===== config.mk =====
export PLATFORM = asap7
export DESIGN_NAME = store_buffer
export DESIGN_NICKNAME = d
export VERILOG_FILES = /design/src/rtl/mem_stage_pkg.sv /design/src/rtl/sb_match.sv /design/src/rtl/store_buffer.sv
export SDC_FILE = /design/constraint.sdc
export NUM_CORES = 1
export LEC_CHECK = 0
export BUFFER_PORTS_ARGS = -buffer_cell BUFx2_ASAP7_75t_R
export CORE_ASPECT_RATIO = 0.75
export CORE_UTILIZATION = 56
export CORNER = TC
export DETAILED_ROUTE_END_ITERATION = 10
export PLACE_DENSITY_LB_ADDON = 0.2
export SLEW_MARGIN = 20
export SYNTH_ARGS = -nofsm -noshare
export SYNTH_HDL_FRONTEND = slang
export SYNTH_SLANG_ARGS = --single-unit

===== constraint.sdc =====
# times in ps, capacitances in fF
create_clock -name Clk -period 700 [get_ports Clk]
set_input_delay 70 -clock Clk [delete_from_list [all_inputs] [get_ports Clk]]
set_output_delay 70 -clock Clk [all_outputs]
set_load 5 [all_outputs]

===== src/rtl/mem_stage_pkg.sv =====
// Shared MEM-stage widths and the store-buffer entry layout.
package mem_stage_pkg;

  localparam int MEM_ADDR_W = 10;
  localparam int MEM_DATA_W = 16;

  typedef struct packed {
    logic [MEM_ADDR_W-1:0] addr;
    logic [MEM_DATA_W-1:0] data;
  } sb_entry_t;

endpackage


===== src/rtl/sb_match.sv =====
// Youngest-match priority finder over a circular buffer of addresses.
// Scans from the head (oldest) towards the tail so the last hit is the youngest.
module sb_match #(
  parameter int DEPTH  = 4,
  parameter int ADDR_W = 10,
  localparam int PTR_W = $clog2(DEPTH)
) (
  input  logic [DEPTH*ADDR_W-1:0] i_addrs,
  input  logic [DEPTH-1:0]        i_valid,
  input  logic [PTR_W-1:0]        i_head,
  input  logic [ADDR_W-1:0]       i_addr,
  output logic                    o_hit,
  output logic [PTR_W-1:0]        o_index
);

  logic [DEPTH-1:0] w_match;

  genvar gi;
  generate
    for (gi = 0; gi < DEPTH; gi++) begin : g_cmp
      assign w_match[gi] = i_valid[gi] && (i_addrs[gi*ADDR_W +: ADDR_W] == i_addr);
    end
  endgenerate

  always_comb begin : p_find
    logic [PTR_W-1:0] idx;
    idx     = '0;
    o_hit   = 1'b0;
    o_index = i_head;
    for (int age = 0; age < DEPTH; age++) begin
      idx = i_head + PTR_W'(age);
      if (w_match[idx]) begin
        o_hit   = 1'b1;
        o_index = idx;
      end
    end
  end

endmodule


===== src/rtl/store_buffer.sv =====
// Posted-store buffer ahead of the data memory: in-order drain, load forwarding.
// Optional SB_COALESCE_EN: a store to an already-queued address overwrites that entry.
module store_buffer
  import mem_stage_pkg::*;
#(
  parameter int DEPTH  = 4,
  parameter int ADDR_W = MEM_ADDR_W,
  parameter int DATA_W = MEM_DATA_W
) (
  input  logic              Clk,
  input  logic              Rst,
  input  logic              St_Valid,
  input  logic [ADDR_W-1:0] St_Addr,
  input  logic [DATA_W-1:0] St_Data,
  output logic              St_Ready,
  input  logic              Ld_Valid,
  input  logic [ADDR_W-1:0] Ld_Addr,
  output logic [DATA_W-1:0] Ld_Data,
  output logic              Ld_Hit,
  input  logic [DATA_W-1:0] Mem_Read_Data,
  output logic [ADDR_W-1:0] Mem_Addr,
  output logic [DATA_W-1:0] Mem_Write_Data,
  output logic              MemRead,
  output logic              MemWrite,
  output logic              Empty
);

  localparam int PTR_W = $clog2(DEPTH);
  localparam int CNT_W = PTR_W + 1;

  logic [ADDR_W-1:0] r_addr [DEPTH];
  logic [DATA_W-1:0] r_data [DEPTH];
  logic [PTR_W-1:0]  r_head;
  logic [PTR_W-1:0]  r_tail;
  logic [CNT_W-1:0]  r_count;

  logic [PTR_W-1:0]        w_age [DEPTH];
  logic [DEPTH-1:0]        w_valid;
  logic [DEPTH*ADDR_W-1:0] w_addrs;
  logic                    w_st_ready;
  logic                    w_drain;
  logic                    w_push;
  logic                    w_alloc;
  logic                    w_ld_hit;
  logic [PTR_W-1:0]        w_ld_idx;

  // An entry is occupied when its distance from the head is below the count.
  genvar gi;
  generate
    for (gi = 0; gi < DEPTH; gi++) begin : g_entry
      assign w_age[gi] = PTR_W'(gi) - r_head;
      assign w_valid[gi] = {1'b0, w_age[gi]} < r_count;
      assign w_addrs[gi*ADDR_W +: ADDR_W] = r_addr[gi];
    end
  endgenerate

  assign w_st_ready = r_count < CNT_W'(DEPTH);
  assign w_drain    = Rst && !Ld_Valid && (r_count != '0);
  assign w_push     = Rst && St_Valid && w_st_ready;

  sb_match #(.DEPTH(DEPTH), .ADDR_W(ADDR_W)) u_ld_match (
    .i_addrs (w_addrs),
    .i_valid (w_valid),
    .i_head  (r_head),
    .i_addr  (Ld_Addr),
    .o_hit   (w_ld_hit),
    .o_index (w_ld_idx)
  );

`ifdef SB_COALESCE_EN
  logic [DEPTH-1:0] w_head_mask;
  logic             w_co_hit;
  logic [PTR_W-1:0] w_co_idx;
  logic             w_coalesce;

  // The head leaving this cycle cannot absorb a new store.
  assign w_head_mask = w_drain ? (DEPTH'(1) << r_head) : '0;

  sb_match #(.DEPTH(DEPTH), .ADDR_W(ADDR_W)) u_co_match (
    .i_addrs (w_addrs),
    .i_valid (w_valid & ~w_head_mask),
    .i_head  (r_head),
    .i_addr  (St_Addr),
    .o_hit   (w_co_hit),
    .o_index (w_co_idx)
  );

  assign w_coalesce = w_push && w_co_hit;
  assign w_alloc    = w_push && !w_co_hit;
`else
  assign w_alloc    = w_push;
`endif

  always_ff @(posedge Clk) begin
    if (!Rst) begin
      r_head  <= '0;
      r_tail  <= '0;
      r_count <= '0;
      for (int i = 0; i < DEPTH; i++) begin
        r_addr[i] <= '0;
        r_data[i] <= '0;
      end
    end else begin
      if (w_alloc) begin
        r_addr[r_tail] <= St_Addr;
        r_data[r_tail] <= St_Data;
        r_tail         <= r_tail + PTR_W'(1);
      end
`ifdef SB_COALESCE_EN
      if (w_coalesce) begin
        r_data[w_co_idx] <= St_Data;
      end
`endif
      if (w_drain) begin
        r_head <= r_head + PTR_W'(1);
      end
      r_count <= r_count + CNT_W'(w_alloc) - CNT_W'(w_drain);
    end
  end

  always_comb begin
    Ld_Hit   = 1'b0;
    Ld_Data  = '0;
    MemRead  = 1'b0;
    MemWrite = 1'b0;
    if (Rst) begin
      MemWrite = w_drain;
      if (Ld_Valid) begin
        if (w_ld_hit) begin
          Ld_Hit  = 1'b1;
          Ld_Data = r_data[w_ld_idx];
        end else begin
          MemRead = 1'b1;
          Ld_Data = Mem_Read_Data;
        end
      end
    end
  end

  assign Mem_Addr       = Ld_Valid ? Ld_Addr : r_addr[r_head];
  assign Mem_Write_Data = r_data[r_head];
  assign St_Ready       = w_st_ready;
  assign Empty          = (r_count == '0);

endmodule


* Yosys cells after proc, flatten, opt, wreduce, memory -nomap -nowiden *
Memory sizes are Yosys's and may differ from the RTL's. A register that Yosys moved wholly into a read port is not among the register bits.
Index checks and enable logic that the tools add are counted.

storage, ports and cells
  bits in registers = 7
  memory bits (writable) = 104
  input port bits = 56
  output and inout bits = 47
  logic and storage cells = 81
  memories = 2

memories
  name    words  bits a word  rd ports  clocked after Yosys merged registers in  write ports  line                text
  r_data  4      16           2         1                                        4            store_buffer.sv:32  logic [DATA_W-1:0] r_data [DEPTH];
  r_addr  4      10           5         1                                        4            store_buffer.sv:31  logic [ADDR_W-1:0] r_addr [DEPTH];

cells by class
  $add $sub $neg = 10
  $lt $le $gt $ge = 9
  eq/ne operators = 4
  multiplexer cells = 40
  reductions and logical operators = 13

operators with widths
  cell                 number
  $mux 16              4
  $eq 10x10->1         4
  $mux 1               21
  $mux 10              2
  $mux 2               9
  $reduce_or 16->1     1
  $lt 2x3->1           4
  $lt 2x3->1 const B   4
  $reduce_or 10->1     1
  $bmux 1 s2           4
  $logic_and 1x1->1    8
  $add 2x1->2 const B  2
  $add 2x2->2 const B  2
  $sub 1x2->2 const A  2
  $sub 2x2->2 const A  2
  $add 3x1->3          1
  $logic_not 3->1      1
  $lt 3x3->1 const B   1
  $reduce_bool 3->1    1
  $sub 3x1->3          1
  $logic_not 1->1      1

* Logic depth before layout (Yosys ltp) *
Gate-level depths: netlist of run 1.

  depth after elaboration = 12
  gate-level depth with buffers = 11

* Modules after synthesis *
Synthesis of run 1 repeated with hierarchy kept, for this count alone.

unflattened totals
  cell total of the unflattened synthesis = 832
  area total of the unflattened synthesis = 98.328 sq um

modules (own cells, without submodules)
  module        times used  cells each  area each (sq um)  sequential area each (sq um)
  store_buffer  1           758         88.676             32.951
  sb_match      1           74          9.652              0.000

* Least setup slack after synthesis of run 1 *
No wires, ideal clock.

  path type = register -> output
  start point = register r_count[2]
  end point = output Ld_Data[10]
  arrival time = 417.3 ps
  data required time = 630.0 ps
  path slack = 212.7 ps
  stages on the path, launching flop included = 11
  path buffers = 2
  path through = DFFHQNx1 -> BUFx6f -> OA211x2 -> OR4x1 -> OR4x2 -> INVx3 -> AOI221x1 -> BUFx6f -> AND3x1 -> OA33x2 -> NAND2x2

between the ends
  cells in the longest elaborated chain, start to end = 11

RTL lines
  item                                                  line                 text
  from (decl)                                           store_buffer.sv:35   logic [CNT_W-1:0] r_count;
  from (signal assigned)                                store_buffer.sv:117  r_count <= r_count + CNT_W'(w_alloc) - CNT_W'(w_drain);
  $lt 2x3->1                                            store_buffer.sv:52   assign w_valid[gi] = {1'b0, w_age[gi]} < r_count;
  $logic_and 1x1->1                                     sb_match.sv:21       assign w_match[gi] = i_valid[gi] && (i_addrs[gi*ADDR_W +: ADDR_W] == i_addr);
  $bmux 1 s2                                            sb_match.sv:32       if (w_match[idx]) begin
  $mux 1 (not written as such)                          sb_match.sv:32
  $mux 2 / $mux 1 (equally long branches) (3 in a row)  sb_match.sv:32
  $mem_v2 4x16 / $mux 1 (equally long branches)         --
  $mux 16 (*)                                           store_buffer.sv:129  if (w_ld_hit) begin
  $mux 16 (*)                                           store_buffer.sv:128  if (Ld_Valid) begin
  $mux 16 (*)                                           store_buffer.sv:126  if (Rst) begin
  to (decl)                                             store_buffer.sv:18   output logic [DATA_W-1:0] Ld_Data,

Every way passes the cells marked *; elsewhere a longest branch is shown, timed or not. The select of a mux whose other input is x is not followed.

* Final worst setup path of run 1 *
  start point = register r_count[2]
  end point = output Ld_Data[12]

Same word-level chain as after synthesis.

==> results of run 1 <==
-- metal layers --
| layer | global-route usage, % | share of wire, % |
|---|---|---|
| M7 | 0 | 0 |
| M6 | 0 | 0 |
| M5 | 2.39 | 2.3 |
| M4 | 4.31 | 15 |
| M3 | 22.4 | 44 |
| M2 | 32.6 | 39 |
-- cell families (layout without fill, tap and decap cells) --
family,after synthesis,after routing
AOI/OAI and AO/OA,260,260
adders and majority gates,2,2
xor gates and xnor gates,45,45
DFF,113,113
and+or+nand+nor,291,291
buffers and inverters,188,257
-- report_power, final --
part | switching [mW] | internal (mW)
clock | 0.0837 | 0.183
combinational | 0.121 | 0.120
sequential | 0.0271 | 0.221
total | 0.232 | 0.524
-- cell type report --
cell class	count	area, um^2
Clock buffer	30	6.18
Clock inverter	2	0.146
Fill cell	1015	66.9
Inverter	118	5.21
Multi-Input combinational cell	598	61.8
Sequential cell	113	33.0
Tap cell	86	2.51
Timing Repair Buffer	107	7.93
-- worst max-delay path, cell delays in order, from the launching register on --
cell	delay, ps
DFFHQNx1_ASAP7_75t_R	106
OA211x2_ASAP7_75t_R	76
OR4x1_ASAP7_75t_R	39
OR4x2_ASAP7_75t_R	56
INVx3_ASAP7_75t_R	13
AO221x1_ASAP7_75t_R	101
OA21x2_ASAP7_75t_R	51
OA33x2_ASAP7_75t_R	31
NAND2x2_ASAP7_75t_R	9
BUFx2_ASAP7_75t_R	27
-- per-stage QoR --
step           utilization [%]  hold WS, ps  power [mW]
2_1_floorplan                -         69.1       0.457
3_3_place_gp              60.1         70.7       0.489
3_5_place_dp              60.1         71.8       0.490
4_1_cts                   63.6         9.41       0.753
5_1_grt                   63.6         6.37       0.772
6_report                  63.6         11.7       0.756
-- sequential cells by signal, indices dropped and copies added (netlist names), named ones only --
name / count
r_count: 3
r_tail: 2
r_data: 64
r_addr: 40
r_head: 2
-- final timing paths --
| kind | cells past startpoint | from | endpoint |
|---|---|---|---|
| worst max-delay path | 9 | r_count[2]$_SDFF_PN0_ | Ld_Data[12] |
| worst min-delay path | 2 | St_Data[12] | r_data[2][12]$_SDFFCE_PN0P_ |
| worst max register to register | 5 | r_count[2]$_SDFF_PN0_ | r_addr[0][4]$_SDFFCE_PN0P_ |
| worst min register to register | 2 | r_data[3][11]$_DFFE_PP_ | r_data[3][11]$_DFFE_PP_ |
-- layout by cell type, fill, tap and decap left out, types with 5 or more instances in the layout --
master                Yosys  routed
XOR2x2_ASAP7_75t_R        7       7
AND3x1_ASAP7_75t_R      124     124
INVx1_ASAP7_75t_R       116     116
OA21x2_ASAP7_75t_R       45      45
AO21x1_ASAP7_75t_R      120     120
OR4x1_ASAP7_75t_R        18      18
NAND2x1_ASAP7_75t_R      58      58
AO32x1_ASAP7_75t_R       21      21
NOR2x1_ASAP7_75t_R       24      24
BUFx2_ASAP7_75t_R        60     103
OR3x1_ASAP7_75t_R        26      26
NAND2x2_ASAP7_75t_R      13      13
AND2x2_ASAP7_75t_R       14      14
XNOR2x1_ASAP7_75t_R       5       5
BUFx10_ASAP7_75t_R        0      24
OA33x2_ASAP7_75t_R       14      14
XNOR2x2_ASAP7_75t_R      33      33
OA211x2_ASAP7_75t_R      47      47
DFFHQNx1_ASAP7_75t_R    113     111
==> metrics, run 1 <==
outcome=finished, final reports clean; M4 Wirelength=392 um; Period minus WS final=between 600 and 700 ps; main area contributors after synthesis=DFFHQNx1_ASAP7_75t_R (31%), AND3x1_ASAP7_75t_R (10%), AO21x1_ASAP7_75t_R (9.9%); cell accounting for the most synthesized area=DFFHQNx1_ASAP7_75t_R; synthesized net count=956; ys async rst share=0%; Compound-Gate Fraction of Synth Area=between 20 and 30%; warnings from Yosys=1; average cell area after synthesis=around 0.12 um^2; fraction of synthesized cell area in xor and xnor cells=6.90%; number of global-route vias before repair=7,490; number of max-slew violations in the final report=0; share of synthesized cell area in full adder, half adder and majority cells=less than 1%; via total after detailed routing=between 8k and 9k; category of the worst setup path capture point=primary output; number of buffers inserted for hold repair after clock tree synthesis=0; type of the tightest min-delay check=input port to flop; Routed WL=~2600 um; worst max-slew margin expressed relative to the limit=approximately a quarter; Routed WL per cell=2.48 um; Fmax achieved=between 1000 and 1500 MHz; Post-CTS Setup Inserts=0; Iteration-0 DRC Markers=201; remaining number of nets flagged by the antenna check after routing=0; all-layer global routing usage=about an eighth; mapped cell area=about 110 um^2; DRC violation count after routing=0; Non-Filler Instances=about 1.1k; routability cong.=around 0.58; Pre-antenna DRT Iters=4; final global-route overflow total=0; number of hold-slack violations in the final timing report=0; clock latency reported for the late side of the worst-skew pair=roughly 83 ps; sum of routed wire segments on M2=1020 um; share of layout cells above drive strength 1=roughly 34%; number of standard-cell rows in the floorplan=43; sequential area share after synthesis=a little over 30%; die footprint=around 250 um^2; total clock sinks=113; Max FO, Critical Path=27; number of distinct standard cells referenced by the synthesized netlist=39; placement-stage worst setup slack=125 ps; quantity of I/O buffers inserted on ports=a little over 100; dominant register cell in the synthesized netlist=DFFHQNx1_ASAP7_75t_R; Cells after Synth=roughly 900; total inserted antenna cells=0; initial cell density of the core=a little under three fifths; IR Drop Worst-Case VDD=around 3.6 mV; Final Cell Area=117 um^2; clock tree from TritonCTS=done; maximum level of the CTS H-tree=4; pin count of the biggest net entering global routing=between 70 and 80; post-layout net count=around 1.0k; synthesized flop and latch total=around 110; HPWL Detailed=1700 um; transition time at the pin with the least slew margin=240 ps; Critical Path Source Type=flop; area share of the largest cell type after synthesis=31.2%; worst reg2reg setup slack=a little under 300 ps; wire length on M3=around 1100 um; post-route clock period utilization=a little under 100%; worst setup slack after layout=22.9 ps; area of placed instances=between 100 and 150 um^2; WP data required=roughly 630 ps; CTS Root Cell=BUFx4_ASAP7_75t_R; first-pass GRT wire length=between 3000 and 4000 um; number of CTS-inserted buffers=17; most instantiated cells after synthesis=AND3x1_ASAP7_75t_R (124), AO21x1_ASAP7_75t_R (120), INVx1_ASAP7_75t_R (116), DFFHQNx1_ASAP7_75t_R (113), BUFx2_ASAP7_75t_R (60); Worst Clk Skew=5.29 ps; total core area=around 180 um^2; count leader, synth=AND3x1_ASAP7_75t_R; Die W=17.9 um; dominant combinational cell family by area after synthesis=compound AO/OA/AOI/OAI gates; clock transition at the registers of the reported paths=roughly 15 ps; post-cts repair resize count=0; worst setup path category=flop to primary output; # setup viols final=0; I/O pins=103; y dimension of the die=13.9 um; final sum of negative setup slack=0 ps; setup repair after global routing missed its margin=no; Leakage=around 110 nW; Placed Instances=1,022; simple-gate area share of the yosys netlist=about a quarter; Max Cap Violations=0; P per Cell Area=~6500 mW/mm^2; buffers from clock root to sink, at most=2; area overhead of the layout relative to synthesis=10.5%; DR vias/cell=around 8.3; signal arrival time at the worst endpoint=about 610 ps
(Power assumes the default switching activity.)
==> inputs of run 2 (changes only) <==
- clock period: 700 -> 660 ps (I/O delays scaled with it)
==> run 2 against run 1 <==
Sequential share of layout area fell by 0.48 points. Via count shrank 0.23%. Non-clock buffer count up 5. Routed wire length increased by 0.27%. Worst setup slack worse by 9.7 ps. Critical path depth unchanged. Global-route usage grew 0.074 points. First-iteration DRC count rose by 21%. Utilization increased by 1.1 points. Critical endpoint is now Ld_Data[0]. Largest cell class unchanged.
==> metrics, run 2 (same netlist as run 1, synthesis figures left out) <==
worst setup path category=flop to primary output; P per Cell Area=7160 mW/mm^2 (+11%); worst reg2reg setup slack=276 ps (-14 ps); CTS Root Cell=BUFx4_ASAP7_75t_R; number of CTS-inserted buffers=17 (unchanged); total clock sinks=113 (unchanged); worst-case hold path end point=r_addr[3][0]$_DFFE_PP_; quantity of I/O buffers inserted on ports=102 (unchanged); area of placed instances=111 um^2 (+0.24%); Period minus WS final=647 ps; Max FO, Critical Path=27 (unchanged); Fmax achieved=approximately 1500 MHz; hold wc startpoint=St_Addr[0]; largest registers=r_data (64), r_addr (40), r_count (3); # setup viols final=0 (unchanged); area overhead of the layout relative to synthesis=12.4%; register containing the most flip-flops in the final layout=r_data; Max Cap Violations=0 (unchanged); pin count of the biggest net entering global routing=116 (+49%); share of layout cells above drive strength 1=34.0% (+0.34 points); Final Cell Area=119 um^2 (+1.7%); number of global-route vias before repair=7,534 (+0.59%); Routed WL per cell=2.48 um (-0.21%); Placed Instances=1,025 (+0.29%); number of max-slew violations in the final report=0 (unchanged); worst setup slack after layout=13.2 ps (-9.70 ps); clock transition at the registers of the reported paths=17 ps (+2 ps); post-route clock period utilization=98.0%; via total after detailed routing=8,686 (-0.23%); y dimension of the die=13.9 um (unchanged); number of instances on the worst hold path=2 (unchanged); logic depth of the worst register-to-register path=5 (unchanged); Non-Filler Instances=1,059 (+0.47%); number of buffers inserted for hold repair after clock tree synthesis=0 (unchanged); initial cell density of the core=57.6% (unchanged); post-layout net count=1,017 (+0.49%); WP data required=594 ps (-36 ps); worst reg2reg path endpoint=r_data[0][1]$_SDFFCE_PN0P_; number of standard-cell rows in the floorplan=43 (unchanged); most common library cell in the layout ignoring fill and taps=AND3x1_ASAP7_75t_R; number of flip-flops in the largest register=64 (unchanged); Critical Path Source Type=flop; Post-CTS Setup Inserts=0 (unchanged); type of the tightest min-delay check=input port to flop; maximum level of the CTS H-tree=4 (unchanged); all-layer global routing usage=12.6% (+0.074 points); first-pass GRT wire length=3980 um (+0.30%); die footprint=248 um^2 (unchanged); Routed WL=2620 um (+0.27%); HPWL Detailed=1670 um (-1.4%); Pre-antenna DRT Iters=4 (unchanged); number of hold-slack violations in the final timing report=0 (unchanged); DRC violation count after routing=0 (unchanged); setup repair after global routing missed its margin=no; IR Drop Worst-Case VDD=4.84 mV (+36%); routability cong.=0.569 (-1.7%); signal arrival time at the worst endpoint=581 ps (-26 ps); DR vias/cell=8.20 (-0.70%); final global-route overflow total=0 (unchanged); top library cells by usage in the layout, fill and taps aside=AND3x1_ASAP7_75t_R (124), AO21x1_ASAP7_75t_R (120), INVx1_ASAP7_75t_R (116); power after layout=0.850 mW (+13%); total inserted antenna cells=0 (unchanged); I/O pins=103 (unchanged); remaining number of nets flagged by the antenna check after routing=0 (unchanged); Die W=17.9 um (unchanged); clock tree from TritonCTS=done; Iteration-0 DRC Markers=244 (+21%); category of the worst setup path capture point=primary output; buffers from clock root to sink, at most=2 (unchanged); Reg2Reg Launch Point=r_count[2]$_SDFF_PN0_; worst max-slew margin expressed relative to the limit=24.9% (-0.18 points); post-cts repair resize count=0 (unchanged); total core area=184 um^2 (unchanged); Leakage=117 nW (+3.9%); Worst Clk Skew=4.64 ps (-0.648 ps); fill cell instance count of the final layout=1,021 (+0.59%); outcome=finished, final reports clean; clock latency reported for the late side of the worst-skew pair=84 ps (about the same); placement-stage worst setup slack=101 ps (-23.8 ps); transition time at the pin with the least slew margin=240 ps (+0.590 ps); final sum of negative setup slack=0 ps (unchanged)
-- run 2: changes by cell type in the layout (fill, tap and decap cells not counted) --
cell                 previous run  this run
BUFx10_ASAP7_75t_R             24        18
BUFx16f_ASAP7_75t_R             0         2
BUFx24_ASAP7_75t_R              2         7
BUFx3_ASAP7_75t_R               4         7
INVx3_ASAP7_75t_R               3         2
INVx5_ASAP7_75t_R               0         1
INVx6_ASAP7_75t_R               0         1
-- run 2: how the worst max path moves through the flow --
stage,cells past startpoint,endpoint,slack [ps],from
2_1_floorplan,10,Ld_Data[10],177,r_count[2]$_SDFF_PN0_
4_1_cts,9,Ld_Data[0],20,r_count[2]$_SDFF_PN0_
3_5_place_dp,10,Ld_Data[14],101,Ld_Addr[6]
5_1_grt,9,Ld_Data[3],0.6,r_count[2]$_SDFF_PN0_
6_report,9,Ld_Data[0],13,r_count[2]$_SDFF_PN0_
3_3_place_gp,10,Ld_Data[14],106,Ld_Addr[6]
-- run 2: final cells by class --
class | instances | area, um^2 | share of cell area [%]
clock buffers | 29 | 7.14 | 6.01
repair buffers | 112 | 8.84 | 7.44
clock inverters | 3 | 0.292 | 0.245
multi-input cells | 598 | 61.8 | 52.0
flip-flops and latches | 113 | 33.0 | 27.8
inverters | 118 | 5.21 | 4.38
well taps | 86 | 2.51 | 2.11
-- run 2: report_power, final --
part	internal, mW	total, mW	switching (mW)
sequential	0.234	0.256	0.0227
clock	0.234	0.330	0.0966
combinational	0.129	0.264	0.135
total	0.596	0.850	0.254
-- run 2: critical path, cell delays in order (launching register included) --
cell	delay, ps
DFFHQNx1_ASAP7_75t_R	86
OA211x2_ASAP7_75t_R	64
OR4x1_ASAP7_75t_R	38
OR4x2_ASAP7_75t_R	56
INVx3_ASAP7_75t_R	13
AO221x1_ASAP7_75t_R	107
OR3x1_ASAP7_75t_R	46
AOI211x1_ASAP7_75t_R	17
OR3x1_ASAP7_75t_R	32
BUFx2_ASAP7_75t_R	28
-- run 2: stage by stage --
step,utilization [%],hold slack (ps)
2_1_floorplan,-,69.1
3_3_place_gp,60.3,70.6
3_5_place_dp,60.3,70.9
4_1_cts,64.3,4.12
5_1_grt,64.7,1.56
6_report,64.7,3.75
-- run 2: per-layer routing --
| layer | vias up | GRT usage [%] | wire [um] |
|---|---|---|---|
| M6 | 0 | 0 | 0 |
| M7 | - | 0 | 0 |
| M2 | 4677 | 31.8 | 1010 |
| M5 | 0 | 2.76 | 67 |
| M4 | 87 | 4.64 | 370 |
| M3 | 680 | 22.8 | 1180 |
| M1 | 3242 | - | - |
